## src/rtl/dot_sched_if.sv

```systemverilog
// Command/result, operand-buffer and DSP-bank signals of the dot-product scheduler.
// The slave modport is the scheduler; master is the sequencer/SRAM/DSP side.
interface dot_sched_if #(
  parameter int LANES  = 16,
  parameter int ADDR_W = 8,
  parameter int LEN_W  = 8,
  parameter int ACC_W  = 32
);
  localparam int OP_W = 18;
  localparam int PR_W = 37;

  logic                    cmd_valid;
  logic                    cmd_ready;
  logic [LEN_W-1:0]        cmd_len;
  logic [ADDR_W-1:0]       cmd_base_a;
  logic [ADDR_W-1:0]       cmd_base_b;
  logic                    rd_en;
  logic [ADDR_W-1:0]       rd_addr_a;
  logic [ADDR_W-1:0]       rd_addr_b;
  logic [LANES*8-1:0]      rd_data_a;
  logic [LANES*8-1:0]      rd_data_b;
  logic [LANES*OP_W-1:0]   dsp_a;
  logic [LANES*OP_W-1:0]   dsp_b;
  logic                    dsp_ce;
  logic [LANES*PR_W-1:0]   dsp_out;
  logic                    res_valid;
  logic                    res_ready;
  logic [ACC_W-1:0]        res_data;
  logic                    busy;

  modport slave (
    input  cmd_valid, cmd_len, cmd_base_a, cmd_base_b, rd_data_a, rd_data_b, dsp_out, res_ready,
    output cmd_ready, rd_en, rd_addr_a, rd_addr_b, dsp_a, dsp_b, dsp_ce, res_valid, res_data, busy
  );

  modport master (
    output cmd_valid, cmd_len, cmd_base_a, cmd_base_b, rd_data_a, rd_data_b, dsp_out, res_ready,
    input  cmd_ready, rd_en, rd_addr_a, rd_addr_b, dsp_a, dsp_b, dsp_ce, res_valid, res_data, busy
  );
endinterface

```

## src/rtl/dot_sched.sv

```systemverilog
// One job at a time: streams len chunks from the A/B buffers into the DSP bank and
// sums the low 16 bits of all lane products; result held on res_valid until res_ready.
module dot_sched #(
  parameter int LANES   = 16,
  parameter int ADDR_W  = 8,
  parameter int LEN_W   = 8,
  parameter int DSP_LAT = 2,
  parameter int ACC_W   = 32
) (
  input logic        clk,
  input logic        rst_n,
  dot_sched_if.slave bus
);
  localparam int OP_W  = 18;
  localparam int PR_W  = 37;
  localparam int SUM_W = 16;
  localparam logic [DSP_LAT:0] LAST_ONLY = {1'b1, {DSP_LAT{1'b0}}};

  typedef enum logic [1:0] {IDLE, ISSUE, DRAIN, RESULT} state_t;

  state_t                  state;
  state_t                  state_nxt;
  logic [LEN_W-1:0]        len_q;
  logic [LEN_W-1:0]        cnt;
  logic [ADDR_W-1:0]       base_a;
  logic [ADDR_W-1:0]       base_b;
  logic [ACC_W-1:0]        acc;
  logic [ACC_W-1:0]        lane_sum;
  logic                    rd_vld;
  logic [DSP_LAT:0]        vld_sr;
  logic [LANES*OP_W-1:0]   op_a;
  logic [LANES*OP_W-1:0]   op_b;
  logic                    cmd_fire;
  logic                    last_rd;
  logic                    drain_done;

  assign cmd_fire   = bus.cmd_valid && bus.cmd_ready;
  assign last_rd    = (cnt == len_q - LEN_W'(1));
  // Only the final chunk is still in flight once everything behind it is empty.
  assign drain_done = (vld_sr == LAST_ONLY) && !rd_vld;

  assign bus.rd_addr_a = base_a + ADDR_W'(cnt);
  assign bus.rd_addr_b = base_b + ADDR_W'(cnt);
  assign bus.res_data  = acc;

  always_ff @(posedge clk or negedge rst_n) begin
    if (!rst_n) state <= IDLE;
    else        state <= state_nxt;
  end

  always_comb begin
    state_nxt     = state;
    bus.cmd_ready = 1'b0;
    bus.rd_en     = 1'b0;
    bus.dsp_ce    = 1'b0;
    bus.res_valid = 1'b0;
    bus.busy      = 1'b1;
    case (state)
      IDLE: begin
        bus.busy      = 1'b0;
        bus.cmd_ready = rst_n;
        if (bus.cmd_valid)
          state_nxt = (bus.cmd_len == '0) ? RESULT : ISSUE;
      end
      ISSUE: begin
        bus.rd_en  = 1'b1;
        bus.dsp_ce = 1'b1;
        if (last_rd) state_nxt = DRAIN;
      end
      DRAIN: begin
        bus.dsp_ce = 1'b1;
        if (drain_done) state_nxt = RESULT;
      end
      RESULT: begin
        bus.res_valid = 1'b1;
        if (bus.res_ready) state_nxt = IDLE;
      end
      default: state_nxt = IDLE;
    endcase
  end

  always_ff @(posedge clk or negedge rst_n) begin
    if (!rst_n) begin
      len_q  <= '0;
      cnt    <= '0;
      base_a <= '0;
      base_b <= '0;
      acc    <= '0;
    end else if (cmd_fire) begin
      len_q  <= bus.cmd_len;
      base_a <= bus.cmd_base_a;
      base_b <= bus.cmd_base_b;
      cnt    <= '0;
      acc    <= '0;
    end else begin
      if (state == ISSUE)    cnt <= cnt + LEN_W'(1);
      if (vld_sr[DSP_LAT])   acc <= acc + lane_sum;
    end
  end

  always_comb begin
    op_a = '0;
    op_b = '0;
    if (rd_vld) begin
      for (int z = 0; z < LANES; z++) begin
        op_a[z*OP_W +: OP_W] = {{(OP_W-8){1'b0}}, bus.rd_data_a[z*8 +: 8]};
        op_b[z*OP_W +: OP_W] = {{(OP_W-8){1'b0}}, bus.rd_data_b[z*8 +: 8]};
      end
    end
  end

  // Upper product bits [36:16] never contribute.
  always_comb begin
    lane_sum = '0;
    for (int z = 0; z < LANES; z++)
      lane_sum = lane_sum + ACC_W'(bus.dsp_out[z*PR_W +: SUM_W]);
  end

  always_ff @(posedge clk or negedge rst_n) begin
    if (!rst_n) begin
      rd_vld    <= 1'b0;
      vld_sr    <= '0;
      bus.dsp_a <= '0;
      bus.dsp_b <= '0;
    end else begin
      rd_vld    <= bus.rd_en;
      vld_sr    <= {vld_sr[DSP_LAT-1:0], rd_vld};
      bus.dsp_a <= op_a;
      bus.dsp_b <= op_b;
    end
  end
endmodule

```

## src/flat_wrapper.sv

```systemverilog
// flat-port wrapper written by rule: the top's interface ports become plain ports
module dot_sched_flat 
#(
  parameter int LANES   = 16,
  parameter int ADDR_W  = 8,
  parameter int LEN_W   = 8,
  parameter int DSP_LAT = 2,
  parameter int ACC_W   = 32
)
  (clk, rst_n, bus_cmd_valid, bus_cmd_len, bus_cmd_base_a, bus_cmd_base_b, bus_rd_data_a, bus_rd_data_b, bus_dsp_out, bus_res_ready, bus_cmd_ready, bus_rd_en, bus_rd_addr_a, bus_rd_addr_b, bus_dsp_a, bus_dsp_b, bus_dsp_ce, bus_res_valid, bus_res_data, bus_busy);
  dot_sched_if #(.LANES(LANES), .ADDR_W(ADDR_W), .LEN_W(LEN_W), .ACC_W(ACC_W)) bus_i ();
  input logic clk;
  input logic rst_n;
  input wire logic [$bits(bus_i.cmd_valid)-1:0] bus_cmd_valid;
  input wire logic [$bits(bus_i.cmd_len)-1:0] bus_cmd_len;
  input wire logic [$bits(bus_i.cmd_base_a)-1:0] bus_cmd_base_a;
  input wire logic [$bits(bus_i.cmd_base_b)-1:0] bus_cmd_base_b;
  input wire logic [$bits(bus_i.rd_data_a)-1:0] bus_rd_data_a;
  input wire logic [$bits(bus_i.rd_data_b)-1:0] bus_rd_data_b;
  input wire logic [$bits(bus_i.dsp_out)-1:0] bus_dsp_out;
  input wire logic [$bits(bus_i.res_ready)-1:0] bus_res_ready;
  output wire logic [$bits(bus_i.cmd_ready)-1:0] bus_cmd_ready;
  output wire logic [$bits(bus_i.rd_en)-1:0] bus_rd_en;
  output wire logic [$bits(bus_i.rd_addr_a)-1:0] bus_rd_addr_a;
  output wire logic [$bits(bus_i.rd_addr_b)-1:0] bus_rd_addr_b;
  output wire logic [$bits(bus_i.dsp_a)-1:0] bus_dsp_a;
  output wire logic [$bits(bus_i.dsp_b)-1:0] bus_dsp_b;
  output wire logic [$bits(bus_i.dsp_ce)-1:0] bus_dsp_ce;
  output wire logic [$bits(bus_i.res_valid)-1:0] bus_res_valid;
  output wire logic [$bits(bus_i.res_data)-1:0] bus_res_data;
  output wire logic [$bits(bus_i.busy)-1:0] bus_busy;
  assign bus_i.cmd_valid = bus_cmd_valid;
  assign bus_i.cmd_len = bus_cmd_len;
  assign bus_i.cmd_base_a = bus_cmd_base_a;
  assign bus_i.cmd_base_b = bus_cmd_base_b;
  assign bus_i.rd_data_a = bus_rd_data_a;
  assign bus_i.rd_data_b = bus_rd_data_b;
  assign bus_i.dsp_out = bus_dsp_out;
  assign bus_i.res_ready = bus_res_ready;
  assign bus_cmd_ready = bus_i.cmd_ready;
  assign bus_rd_en = bus_i.rd_en;
  assign bus_rd_addr_a = bus_i.rd_addr_a;
  assign bus_rd_addr_b = bus_i.rd_addr_b;
  assign bus_dsp_a = bus_i.dsp_a;
  assign bus_dsp_b = bus_i.dsp_b;
  assign bus_dsp_ce = bus_i.dsp_ce;
  assign bus_res_valid = bus_i.res_valid;
  assign bus_res_data = bus_i.res_data;
  assign bus_busy = bus_i.busy;
  dot_sched #(.LANES(LANES), .ADDR_W(ADDR_W), .LEN_W(LEN_W), .DSP_LAT(DSP_LAT), .ACC_W(ACC_W)) u_core (.clk(clk), .rst_n(rst_n), .bus(bus_i));
endmodule
```

## config.mk

```make
export PLATFORM = asap7
export DESIGN_NAME = dot_sched_flat
export DESIGN_NICKNAME = d
export VERILOG_FILES = /design/src/rtl/dot_sched_if.sv /design/src/rtl/dot_sched.sv /design/src/flat_wrapper.sv
export SDC_FILE = /design/constraint.sdc
export NUM_CORES = 1
export LEC_CHECK = 0
export BUFFER_PORTS_ARGS = -buffer_cell BUFx2_ASAP7_75t_R
export CAP_MARGIN = 25
export CORE_AREA = 1 1 50.5 50.7
export CORNER = BC
export CTS_CLUSTER_SIZE = 24
export DETAILED_ROUTE_END_ITERATION = 10
export DIE_AREA = 0 0 51.5 51.7
export SLEW_MARGIN = 30
export SYNTH_ARGS = -nofsm -noshare
export SYNTH_HDL_FRONTEND = slang
export SYNTH_SLANG_ARGS = --single-unit
```

## constraint.sdc

```tcl
# times in ps, capacitances in fF
create_clock -name clk -period 1102 [get_ports clk]
set_input_delay 220.4 -clock clk [delete_from_list [all_inputs] [get_ports clk]]
set_output_delay 220.4 -clock clk [all_outputs]
set_load 5 [all_outputs]
```

## Word-level counts from Yosys, hierarchy flattened

Index checks and enable logic that the tools add are counted.

- Multiplexer cells: 17
- Equal/unequal tests: 9
- Reductions and logical operators: 9
- Shift operators: 0
- Div/mod/pow operators: 0
- $add $sub $neg: 20
- Bitwise logic cells: 0
- Multipliers: 0
- Order comparisons: 0

Operators with widths:

| kind | number |
|---|---|
| $mux 278 | 2 |
| $add 32x16->32 | 14 |
| $mux 32 | 2 |
| $add 32x32->32 | 1 |
| $add 16x16->17 | 1 |
| $add 8x8->8 | 2 |
| $mux 8 | 2 |
| $mux 2 | 5 |
| $add 8x1->8 const B | 1 |
| $eq 8x8->1 | 1 |
| $logic_not 8->1 | 1 |
| $pmux 2 s4 | 1 |
| $sub 8x1->8 const B | 1 |
| $mux 1 | 5 |
| $eq 2x2->1 const B | 2 |
| $ne 2x1->1 const B | 2 |
| $ne 2x2->1 const B | 2 |
| $reduce_and 4->1 | 1 |
| $reduce_bool 2->1 | 2 |
| $eq 3x3->1 const B | 1 |
| $eq 2x1->1 const B | 1 |
| $logic_and 1x1->1 | 2 |
| $logic_not 2->1 | 1 |
| $reduce_or 2->1 | 1 |
| $logic_not 1->1 | 1 |

- Word-level logic and storage cells: 65
- Bits in registers: 646
- Output and inout port bits: 629
- Bits in latches: 0
- Bits in writable memories: 0
- Memories: 0
- ROM bits: 0
- Input bits: 876

## Depth between registers and ports, before layout

Gate-level depths: netlist of the first run.

- Depth in word-level cells: 18
- Depth in mapped cells: 31
- Mapped depth without buffers: 31

## Worst setup path before layout of the first run

No wires, ideal clock.

- Path kind: input to register
- Start point: input port bus_dsp_out[1]
- End point: register u_core.acc[25] (netlist: u_core.bus.res_data[25])
- Data required time: 1086.9 ps
- Buffers on the path: 0
- Stages on the path: 30
- Library setup time: 15.1 ps
- Path slack: 99.6 ps
- Arrival: 987.3 ps
- Path through: AO31x2 > AO31x2 > AO21x1 > OA211x2 > AO211x2 > AND4x1 > NOR3x1 > MAJx2 > MAJx2 > MAJx2 > MAJx2 > XNOR2x2 > FAx1 > INVx1 > FAx1 > FAx1 > INVx1 > FAx1 > FAx1 > FAx1 > OR2x2 > OA211x2 > OA21x2 > OA21x2 > OR5x1 > OA21x2 > AND3x1 > OA21x2 > OR4x1 > AOI21x1

- Longest elaborated chain between the ends: 18

Ends and longest elaborated chain:

| what | RTL line | source |
|---|---|---|
| start, declared | flat_wrapper.sv:20 | `input wire logic [$bits(bus_i.dsp_out)-1:0] bus_dsp_out;` |
| $add 16x16->17 | dot_sched.sv:116 | `lane_sum = lane_sum + ACC_W'(bus.dsp_out[z*PR_W +: SUM_W]);` |
| $add 32x16->32 (14 in a row) | dot_sched.sv:116 |  |
| $add 32x32->32 | dot_sched.sv:97 | `if (vld_sr[DSP_LAT]) acc <= acc + lane_sum;` |
| $mux 32 | dot_sched.sv:97 |  |
| $mux 32 | dot_sched.sv:89 | `end else if (cmd_fire) begin` |
| end signal, assigned | dot_sched.sv:97 |  |
| end, declared | dot_sched.sv:27 | `logic [ACC_W-1:0] acc;` |

No other way between the ends. The select of a mux whose other input is x is not followed.
A chain may end at the register's enable or synchronous reset.

## Final worst setup path of the first run

- Start point: input port bus_dsp_out[37]
- End point: register u_core.acc[25] (netlist: u_core.bus.res_data[25])

Same word-level chain as after synthesis.

==> impl_metrics.tcl, run 1 <==
set metrics [dict create \
    nets 4570 \
    die_x_um 51.5 \
    wl_per_cell_um 3.46 \
    synth_area_um2 305 \
    fin_skew_ps 6.78 \
    path_clk_slew_ps 13 \
    stdcell_count 3931 \
    synth_xor_area_share_pct 5.37 \
    synth_cells 2298 \
    drc 0 \
    dp_slack_ps -1.98 \
    fin_crit_sh_pct 93.5 \
    dpl.cell_count 3894 \
    postCtsSetupBuffers 0 \
    routed_wl_um 13600 \
    layout-drive-gt1-share_pct 40.9 \
    comb_power_share_pct 83.2 \
    hold_violations 0 \
    antenna_cells 0 \
    max_freq_mhz 971 \
    yosys.area_share.adder_pct 16.6 \
    fin_ws_ps 71.9 \
    grtUsageTotal_pct 5.93 \
    setup_violations 0 \
    min_period_ps 1030 \
    sw_frac_of_total_pct 43.1 \
    rsz0062_at_grt "false" \
    first_global_vias 22400 \
    htreeDepth 1 \
    grt_pass1_wl_um 17900 \
    switchingPower_mw 1.84 \
    crit_top_cell "FAx1" \
    worstMarginPinSlew_ps 340 \
    place.detailed.hpwl_um 12300 \
    coreArea_mm2 0.00244 \
    place_congestion 0.673 \
    critical_path_class "in -> reg" \
    hp-class "reg -> reg" \
    p_leak_nw 209 \
    dieArea_mm2 0.00266 \
    slowest_delay_ps 63 \
    p_per_area_mw_per_mm2 10800 \
    reg2reg_slack_ps 507 \
    slew_headroom_pct -6.15 \
    cts.sinks 326 \
    fillers 9749 \
    grt_max_degree 119 \
    area_growth_syn_to_layout_pct 29.6 \
    avgViaCountPerCell 5.87 \
    power.share.sequential_pct 6.1 \
    cts_made_buffers 21 \
    clk_path_buf_depth 3 \
    status "finished, violations left" \
    io_pins 1505 \
    ys_types 44 \
    async_flop_share_pct 100 \
    critPathArrivalTime_ps 1081 \
    ys_seq_elements 326 \
    placementRows 183 \
    drt-pass1-iter-count 4 \
    drv_cap 0 \
    vdd.ir_drop.worst_mv 8.63 \
    slew_viol_final 45 \
    synth-main-ff-cell "DFFASRHQNx1" \
    failed_checks "max-slew violations" \
    clkPwrFrac_pct 10.7 \
    insertion_delay_ps 71 \
    yosys.area_share.simple_pct 13.9 \
    synth-compound-area-share_pct 6.06 \
    ys.warnings.count 1 \
    crit_path_max_fanout 7 \
    post_cts_resized 0 \
    final_antenna_net_count 0 \
    cts_hold_buf 0 \
    port_buffers 848 \
    cts-root-buf "BUFx16f" \
    p_int_mw 2.42 \
    synth_comb_area_leader "buffers and inverters" \
    cp-end-kind "flop" \
    vias 23100 \
    die_h_um 51.7 \
    grt_overflow 0 \
    initial_core_util_pct 12.5 \
    synth_area_per_cell_um2 0.133 \
    cts_tree "built" \
    slowest_stage "FAx1" \
    startpoint_type "input port" \
    ys_seq_area_share_pct 40.5 \
    drt-initial-drc-count 489 \
    required_ps 1153 \
]
## registers in the layout, summed over array words and instances, names as in the netlist
register and count:
u_core.bus.dsp_b 128, u_core.vld_sr 3, u_core.bus.dsp_a 128, u_core.bus.res_data 32, u_core.base_a 8, u_core.cnt 8
u_core.base_b 8, u_core.rd_vld 1, u_core.state 2, u_core.len_q 8
## final timing paths
check,start,end,depth (start not counted)
max in group asynchronous,rst_n,u_core.bus.res_data[6],3
min in group asynchronous,rst_n,u_core.bus.dsp_a[4],1
max reg2reg,u_core.bus.res_data[2],u_core.bus.res_data[25],19
min reg2reg,u_core.vld_sr[0],u_core.vld_sr[1],1
min,u_core.vld_sr[0],u_core.vld_sr[1],1
max,bus_dsp_out[37],u_core.bus.res_data[25],31
## cells in the mapped netlist, types with 28 or more instances
| cell type | count | area, um2 |
|---|---|---|
| INVx1 | 607 | 26.6 |
| BUFx2 | 368 | 26.8 |
| DFFASRHQNx1 | 326 | 124 |
| AND2x2 | 296 | 25.9 |
| FAx1 | 232 | 47.4 |
| XNOR2x2 | 60 | 9.62 |
| AO21x1 | 51 | 4.46 |
| XOR2x2 | 40 | 6.42 |
| NAND2x1 | 32 | 2.80 |
| NOR2x1 | 31 | 2.71 |
| AND3x1 | 28 | 2.45 |
## stage by stage
stage          area (um2)  hold slack (ps)  TNS [ps]  util (%)  total power [mW]
6_report              395             34.4         0      16.2              4.26
3_5_place_dp          383             34.4     -1.98      15.7              3.81
5_1_grt               395             36.1         0      16.2              4.42
4_1_cts               395             34.6         0      16.1              4.28
2_1_floorplan         333             33.1         0         -              3.43
3_3_place_gp          383             34.1         0      15.7              3.80
## critical path: cells and delay by family
family	cells	cell delay [ps]
and+or+nand+nor	6	147
xor gates and xnor gates	1	19
buffers and inverters	3	49
adders and majority gates	10	417
AOI/OAI and AO/OA	11	218
## cells in the final DEF (no fill, tap or decap), drive strengths merged
cell / netlist / final
AO32: 3 / 3
FA: 232 / 232
NOR3: 4 / 4
MAJ: 26 / 26
NOR2: 31 / 31
CKINVDC: 0 / 4
OA33: 1 / 1
OA21: 27 / 27
OAI22: 8 / 8
INV: 607 / 613
XNOR2: 62 / 62
OR5: 4 / 4
BUF: 369 / 890
DFFASRHQN: 326 / 326
AO21: 53 / 53
TIEHI: 1 / 326
AND4: 7 / 7
OR2: 28 / 28
OR4: 16 / 16
XOR2: 40 / 40
OA222: 4 / 4
AO31: 3 / 3
AO211: 2 / 2
AND3: 29 / 29
AO22: 5 / 5
OAI21: 11 / 11
AOI211: 1 / 1
OR3: 27 / 27
AO222: 1 / 1
TIELO: 1 / 320
OA211: 23 / 23
OA22: 4 / 4
AOI22: 2 / 2
AOI21: 5 / 5
OA31: 1 / 1
NAND2: 32 / 32
AND2: 296 / 296
AO221: 6 / 6
## kinds of logic (layout without fill, tap and decap cells)
logic type,Yosys count,in the layout
AOI/OAI and AO/OA,160,160
xor gates and xnor gates,102,102
adders and majority gates,258,258
buffers and inverters,976,1507
DFF,326,326
other,2,646
and+or+nand+nor,474,474
## final cells by class
cell class / count / area [um2] / area share (%)
multi-input combinational: 994 / 128 / 32.3
sequential: 326 / 124 / 31.2
timing repair buffer: 866 / 64.4 / 16.3
tie: 646 / 28.3 / 7.14
inverter: 607 / 26.6 / 6.72
tap: 458 / 13.4 / 3.38
clock buffer: 24 / 9.32 / 2.36
clock inverter: 10 / 2.11 / 0.535
## power by group through the flow
stage | logic, mW | clock network, mW | registers, mW
5_1_grt | 3.68 | 0.477 | 0.260
3_5_place_dp | 3.54 | 0 | 0.267
3_3_place_gp | 3.53 | 0 | 0.267
6_report | 3.54 | 0.456 | 0.260
2_1_floorplan | 3.16 | 0 | 0.266
4_1_cts | 3.55 | 0.468 | 0.260
## metal layers
metal | track usage (%) | wire (um)
M2 | 10.1 | 3890
M3 | 11.5 | 6040
M4 | 4.82 | 2390
M5 | 2.94 | 1260
M6 | 0 | 2
M7 | 0.0621 | 16
Power figures use the tool's default switching activity.
==> inputs of run 2 (changes only) <==
Settings changed: BUFFER_PORTS_ARGS -buffer_cell BUFx2_ASAP7_75t_R to default, CORE_AREA 1 1 50.5 50.7 to 1 1 50.4 50.6, DIE_AREA 0 0 51.5 51.7 to 0 0 51.4 51.6, DONT_BUFFER_PORTS from default to 1.
==> run 2 against run 1 <==
Sequential cell count did not move; design area fell by 15%; first-iteration DRC count fell by 17%; combinational power fell by 2%; worst setup slack improved by 13 ps; wire length barely moved; largest power group unchanged; critical endpoint unchanged; the flow now finishes without violations; global-route usage barely moved; fmax rose by 1.2%; clock power rose by 6.4%; register-to-register slack got worse by 12 ps.
==> impl_metrics.tcl, run 2 (synthesis results as in run 1) <==
set metrics [dict create \
    cp-end-kind "flop" \
    die_h_um 51.6 \
    drv_cap 0 \
    coreArea_mm2 0.00244 \
    r2r_cells 19 \
    critPathArrivalTime_ps 1066 \
    grt_pass1_wl_um 17200 \
    insertion_delay_ps 77 \
    drt-pass1-iter-count 4 \
    cts_hold_buf 0 \
    required_ps 1151 \
    p_int_mw 2.38 \
    final_util_pct 13.8 \
    r2r_end "u_core.bus.res_data[25]" \
    wl_per_cell_um 4.41 \
    endpoint "u_core.bus.res_data[25]" \
    dpl.cell_count 3045 \
    grtUsageTotal_pct 5.94 \
    min_period_ps 1018 \
    max_freq_mhz 983 \
    place.detailed.hpwl_um 12400 \
    clkPwrFrac_pct 11.6 \
    stdcell_count 3086 \
    slowest_delay_ps 87 \
    r2r_start "u_core.bus.res_data[16]" \
    slowest_stage "FAx1" \
    initial_core_util_pct 12.5 \
    place_congestion 0.702 \
    crit_top_cell "FAx1" \
    routed_wl_um 13600 \
    postCtsSetupBuffers 0 \
    power.share.sequential_pct 6.2 \
    sw_frac_of_total_pct 43.4 \
    path_buf_inv 2 \
    first_global_vias 18800 \
    power.total_mw 4.20 \
    htreeDepth 1 \
    setup_violations 0 \
    antenna_cells 0 \
    cts.sinks 326 \
    io_pins 1505 \
    clk_path_buf_depth 3 \
    cts_made_buffers 22 \
    grt_max_degree 131 \
    nets 3722 \
    layout_commonest_cell "INVx1" \
    critical_path_class "in -> reg" \
    die_x_um 51.4 \
    slew_viol_final 0 \
    path_clk_slew_ps 13 \
    placementRows 183 \
    area_growth_syn_to_layout_pct 10.3 \
    port_buffers 0 \
    hp-class "reg -> reg" \
    post_cts_resized 0 \
    slew_headroom_pct 29.9 \
    crit_start "bus_dsp_out[0]" \
    comb_power_share_pct 82.3 \
    crit_path_max_fanout 7 \
    drt-initial-drc-count 408 \
    p_per_area_mw_per_mm2 12500 \
    final_cell_mix "606 x INVx1, 326 x DFFASRHQNx1, 326 x TIEHIx1" \
    vias 19300 \
    reg2reg_slack_ps 494 \
    fillers 9239 \
    avgViaCountPerCell 6.27 \
    startpoint_type "input port" \
    switchingPower_mw 1.82 \
    layout-drive-gt1-share_pct 22.0 \
    dieArea_mm2 0.00265 \
    fin_crit_sh_pct 92.3 \
    worst-path-stages 26 \
    rsz0062_at_grt "false" \
    grt_overflow 0 \
    cts_tree "built" \
    drc 0 \
    vdd.ir_drop.worst_mv 8.83 \
    final_antenna_net_count 0 \
    crit_family "adder cells" \
    fin_skew_ps 8.20 \
    status "finished clean" \
    p_leak_nw 166 \
    worstMarginPinSlew_ps 224 \
    hold_violations 0 \
    cts-root-buf "BUFx16f" \
]
-- run 2: cell types whose count changed in the layout (fill, tap and decap cells not counted), sizes merged --
cell / change
INV: -1
CKINVDC: +4
BUF: -848
-- run 2: worst min path at each step --
| stage | start | to | slack [ps] | depth (start not counted) |
|---|---|---|---|---|
| after floorplan | u_core.vld_sr[0] | u_core.vld_sr[1] | 33 | 1 |
| after global placement | u_core.vld_sr[1] | u_core.vld_sr[2] | 34 | 1 |
| after detailed placement | u_core.vld_sr[0] | u_core.vld_sr[1] | 34 | 1 |
| after CTS | u_core.vld_sr[0] | u_core.vld_sr[1] | 34 | 1 |
| after global routing | u_core.vld_sr[1] | u_core.vld_sr[2] | 35 | 1 |
| final | u_core.vld_sr[0] | u_core.vld_sr[1] | 34 | 1 |
-- run 2: per-layer routing --
metal | wire [um] | global-route usage [%]
M7 | 20 | 0.0623
M2 | 3240 | 8.46
M4 | 2790 | 6.05
M6 | 7 | 0.00922
M3 | 5780 | 11.0
M5 | 1750 | 4.20
-- run 2: stage by stage --
step           TNS (ps)  instance area [um2]  worst slack, ps  hold slack (ps)
6_report              0                  337             84.5             34.1
5_1_grt               0                  337             44.6             34.9
4_1_cts               0                  336             65.9             34.4
3_5_place_dp      -9.01                  322            -6.81             34.3
3_3_place_gp      -4.10                  322            -4.10             34.0
2_1_floorplan         0                  333             99.6             33.1
-- run 2: layout make-up --
type                            count  area, um2  share of cell area [%]
Multi-Input combinational cell    994        128                    38.0
Sequential cell                   326        124                    36.7
Tie cell                          646       28.3                    8.40
Inverter                          607       26.6                    7.90
Tap cell                          458       13.4                    3.97
Clock buffer                       25       9.75                    2.90
Timing Repair Buffer               17       3.59                    1.07
Clock inverter                     13       3.50                    1.04
-- run 2: power groups by stage --
| stage | clock, mW | sequential [mW] | combinational (mW) |
|---|---|---|---|
| 2_1_floorplan | 0 | 0.266 | 3.16 |
| 3_3_place_gp | 0 | 0.267 | 3.45 |
| 3_5_place_dp | 0 | 0.267 | 3.46 |
| 4_1_cts | 0.494 | 0.260 | 3.47 |
| 5_1_grt | 0.507 | 0.260 | 3.60 |
| 6_report | 0.485 | 0.260 | 3.46 |
==> inputs of run 3 (changes only) <==
Settings changed: ABC_AREA from default to 1, CORE_AREA 1 1 50.4 50.6 to 1 1 49.8 50, DIE_AREA 0 0 51.4 51.6 to 0 0 50.8 51.
==> run 3 against run 2 <==
Critical path depth up 7; non-clock buffer count down 4; clock skew down 0.57 ps; fmax up 5.7%; design area up 1.0%; core utilization up 0.47 points; register-to-register slack better by 40 ps; sequential share of layout area down 0.38 points; die area down 2.3%; count of clock-buffer cells in the layout unchanged; final cell count up 2.3%.
==> impl_metrics.tcl, run 3 <==
set metrics [dict create \
    synth_comb_area_leader "buffers and inverters" \
    area_growth_syn_to_layout_pct 10.4 \
    coreArea_mm2 0.00238 \
    path_clk_slew_ps 13 \
    cts.sinks 326 \
    clk_path_buf_depth 3 \
    critical_path_class "in -> reg" \
    first_global_vias 18800 \
    crit_top_cell "FAx1" \
    cts_hold_buf 0 \
    synth_area_per_cell_um2 0.130 \
    vias 19300 \
    final_antenna_net_count 0 \
    path_buf_inv 3 \
    synth_cells 2371 \
    hp-class "reg -> reg" \
    dieArea_mm2 0.00259 \
    fin_skew_ps 7.63 \
    status "finished clean" \
    ys.warnings.count 1 \
    place_congestion 0.737 \
    nets 3797 \
    yosys.area_share.adder_pct 15.5 \
    grtUsageTotal_pct 6.02 \
    cts-root-buf "BUFx16f" \
    drv_cap 0 \
    final_cell_mix "664 x INVx1, 326 x DFFASRHQNx1, 326 x TIEHIx1" \
    drt-pass1-iter-count 4 \
    drc 0 \
    die_h_um 51 \
    synth-compound-area-share_pct 6.51 \
    grt_overflow 0 \
    cts_made_buffers 22 \
    crit_path_max_fanout 7 \
    required_ps 1154 \
    layout-drive-gt1-share_pct 18.1 \
    placementRows 181 \
    layout_commonest_cell "INVx1" \
    slowest_stage "FAx1" \
    holdWs_ps 33.8 \
    cp-end-kind "flop" \
    setup_violations 0 \
    die_x_um 50.8 \
    worstMarginPinSlew_ps 202 \
    place.detailed.hpwl_um 12200 \
    ys_seq_area_share_pct 40.1 \
    drt-initial-drc-count 474 \
    min_period_ps 962 \
    async_flop_share_pct 100 \
    port_buffers 0 \
    fin_crit_sh_pct 87.3 \
    ys_types 34 \
    avgViaCountPerCell 6.11 \
    htreeDepth 1 \
    slew_headroom_pct 36.9 \
    slew_viol_final 0 \
    io_pins 1505 \
    tns_ps 0 \
    synth_area_um2 308 \
    postCtsSetupBuffers 0 \
    dp_slack_ps 73.1 \
    critPathArrivalTime_ps 1014 \
    routed_wl_um 13400 \
    antenna_cells 0 \
    wl_per_cell_um 4.26 \
    synth-main-ff-cell "DFFASRHQNx1" \
    synth_top_cell_by_area "DFFASRHQNx1" \
    synth.most_common_cell "INVx1" \
    yosys.area_share.simple_pct 14.8 \
    post_cts_resized 0 \
    ys_seq_elements 326 \
    hold_violations 0 \
    netlist.area_leader.share_pct 40.1 \
    synth_xor_area_share_pct 4.95 \
    cts_tree "built" \
    slowest_delay_ps 61 \
    startpoint_type "input port" \
    fin_ws_ps 140 \
    stdcell_count 3156 \
    grt_max_degree 131 \
    rsz0062_at_grt "false" \
    grt_pass1_wl_um 17100 \
    synth_common_cells "665 x INVx1, 363 x BUFx2, 326 x DFFASRHQNx1, 293 x AND2x2, 232 x FAx1" \
    max_freq_mhz 1040 \
    initial_core_util_pct 12.9 \
    dpl.cell_count 3112 \
    synth_area_leaders "DFFASRHQNx1 40%, FAx1 15%, INVx1 9.4%, BUFx2 8.6%, AND2x2 8.3%" \
    crit_family "adder cells" \
    insertion_delay_ps 66 \
]
## run 3: cell count changes after synthesis, sizes merged, moves of 23 or more
cell and delta:
AOI21 +28, INV +59, MAJ -23, NAND2 +30, NOR2 +52, OAI21 +25, OR3 -27, XNOR2 -45
XOR2 +38
## run 3: path summary, 6_finish.rpt
check                                        start                      end  slack [ps]  cells past startpoint
max in group asynchronous                    rst_n  u_core.bus.res_data[19]         806                      4
min reg2reg                       u_core.vld_sr[0]         u_core.vld_sr[1]          34                      1
min                               u_core.vld_sr[0]         u_core.vld_sr[1]          34                      1
max reg2reg                u_core.bus.res_data[16]  u_core.bus.res_data[30]         534                     22
min in group asynchronous                    rst_n    u_core.bus.dsp_a[164]         130                      0
max                                 bus_dsp_out[0]  u_core.bus.res_data[24]         140                     33
## run 3: cells by family after synthesis
| family | count (synthesis) |
|---|---|
| buf+inv | 1029 |
| simple gates | 498 |
| other cells | 2 |
| fa+ha+maj | 235 |
| xor+xnor | 95 |
| flops | 326 |
| compound gates | 186 |
## run 3: worst register-to-register path, delay by kind of cell (launching register included)
| kind | cells | stage delay [ps] |
|---|---|---|
| xor+xnor | 2 | 62 |
| compound gates | 6 | 92 |
| buf+inv | 5 | 104 |
| fa+ha+maj | 4 | 134 |
| flops | 1 | 56 |
| simple gates | 5 | 105 |
## run 3: area by class of cell
class	count	area, um2
well taps	453	13.2
fillers	9108	2040
repair buffers	13	3.47
inverters	666	29.2
clock inverters	13	3.65
clock buffers	25	10.0
flip-flops and latches	326	124
multi-input cells	1014	129
tie cells	646	28.3
## run 3: per-layer routing
metal / global-route usage, % / up-vias / routed length (um)
M2: 8.60 / 10600 / 3180
M1: - / 5919 / -
M6: 0 / 0 / 1
M4: 5.69 / 655 / 2630
M5: 3.53 / 4 / 1400
M7: 0 / - / 0
M3: 12.1 / 2127 / 6230
## run 3: metrics by stage
stage	util, %	instance area (um2)
2_1_floorplan	-	336
3_3_place_gp	13.6	324
3_5_place_dp	13.6	325
4_1_cts	14.2	338
5_1_grt	14.3	340
6_report	14.3	340
Power of run 3 is not shown: default switching activity piles up to over one toggle a cycle in this logic, so the estimate is an artifact.
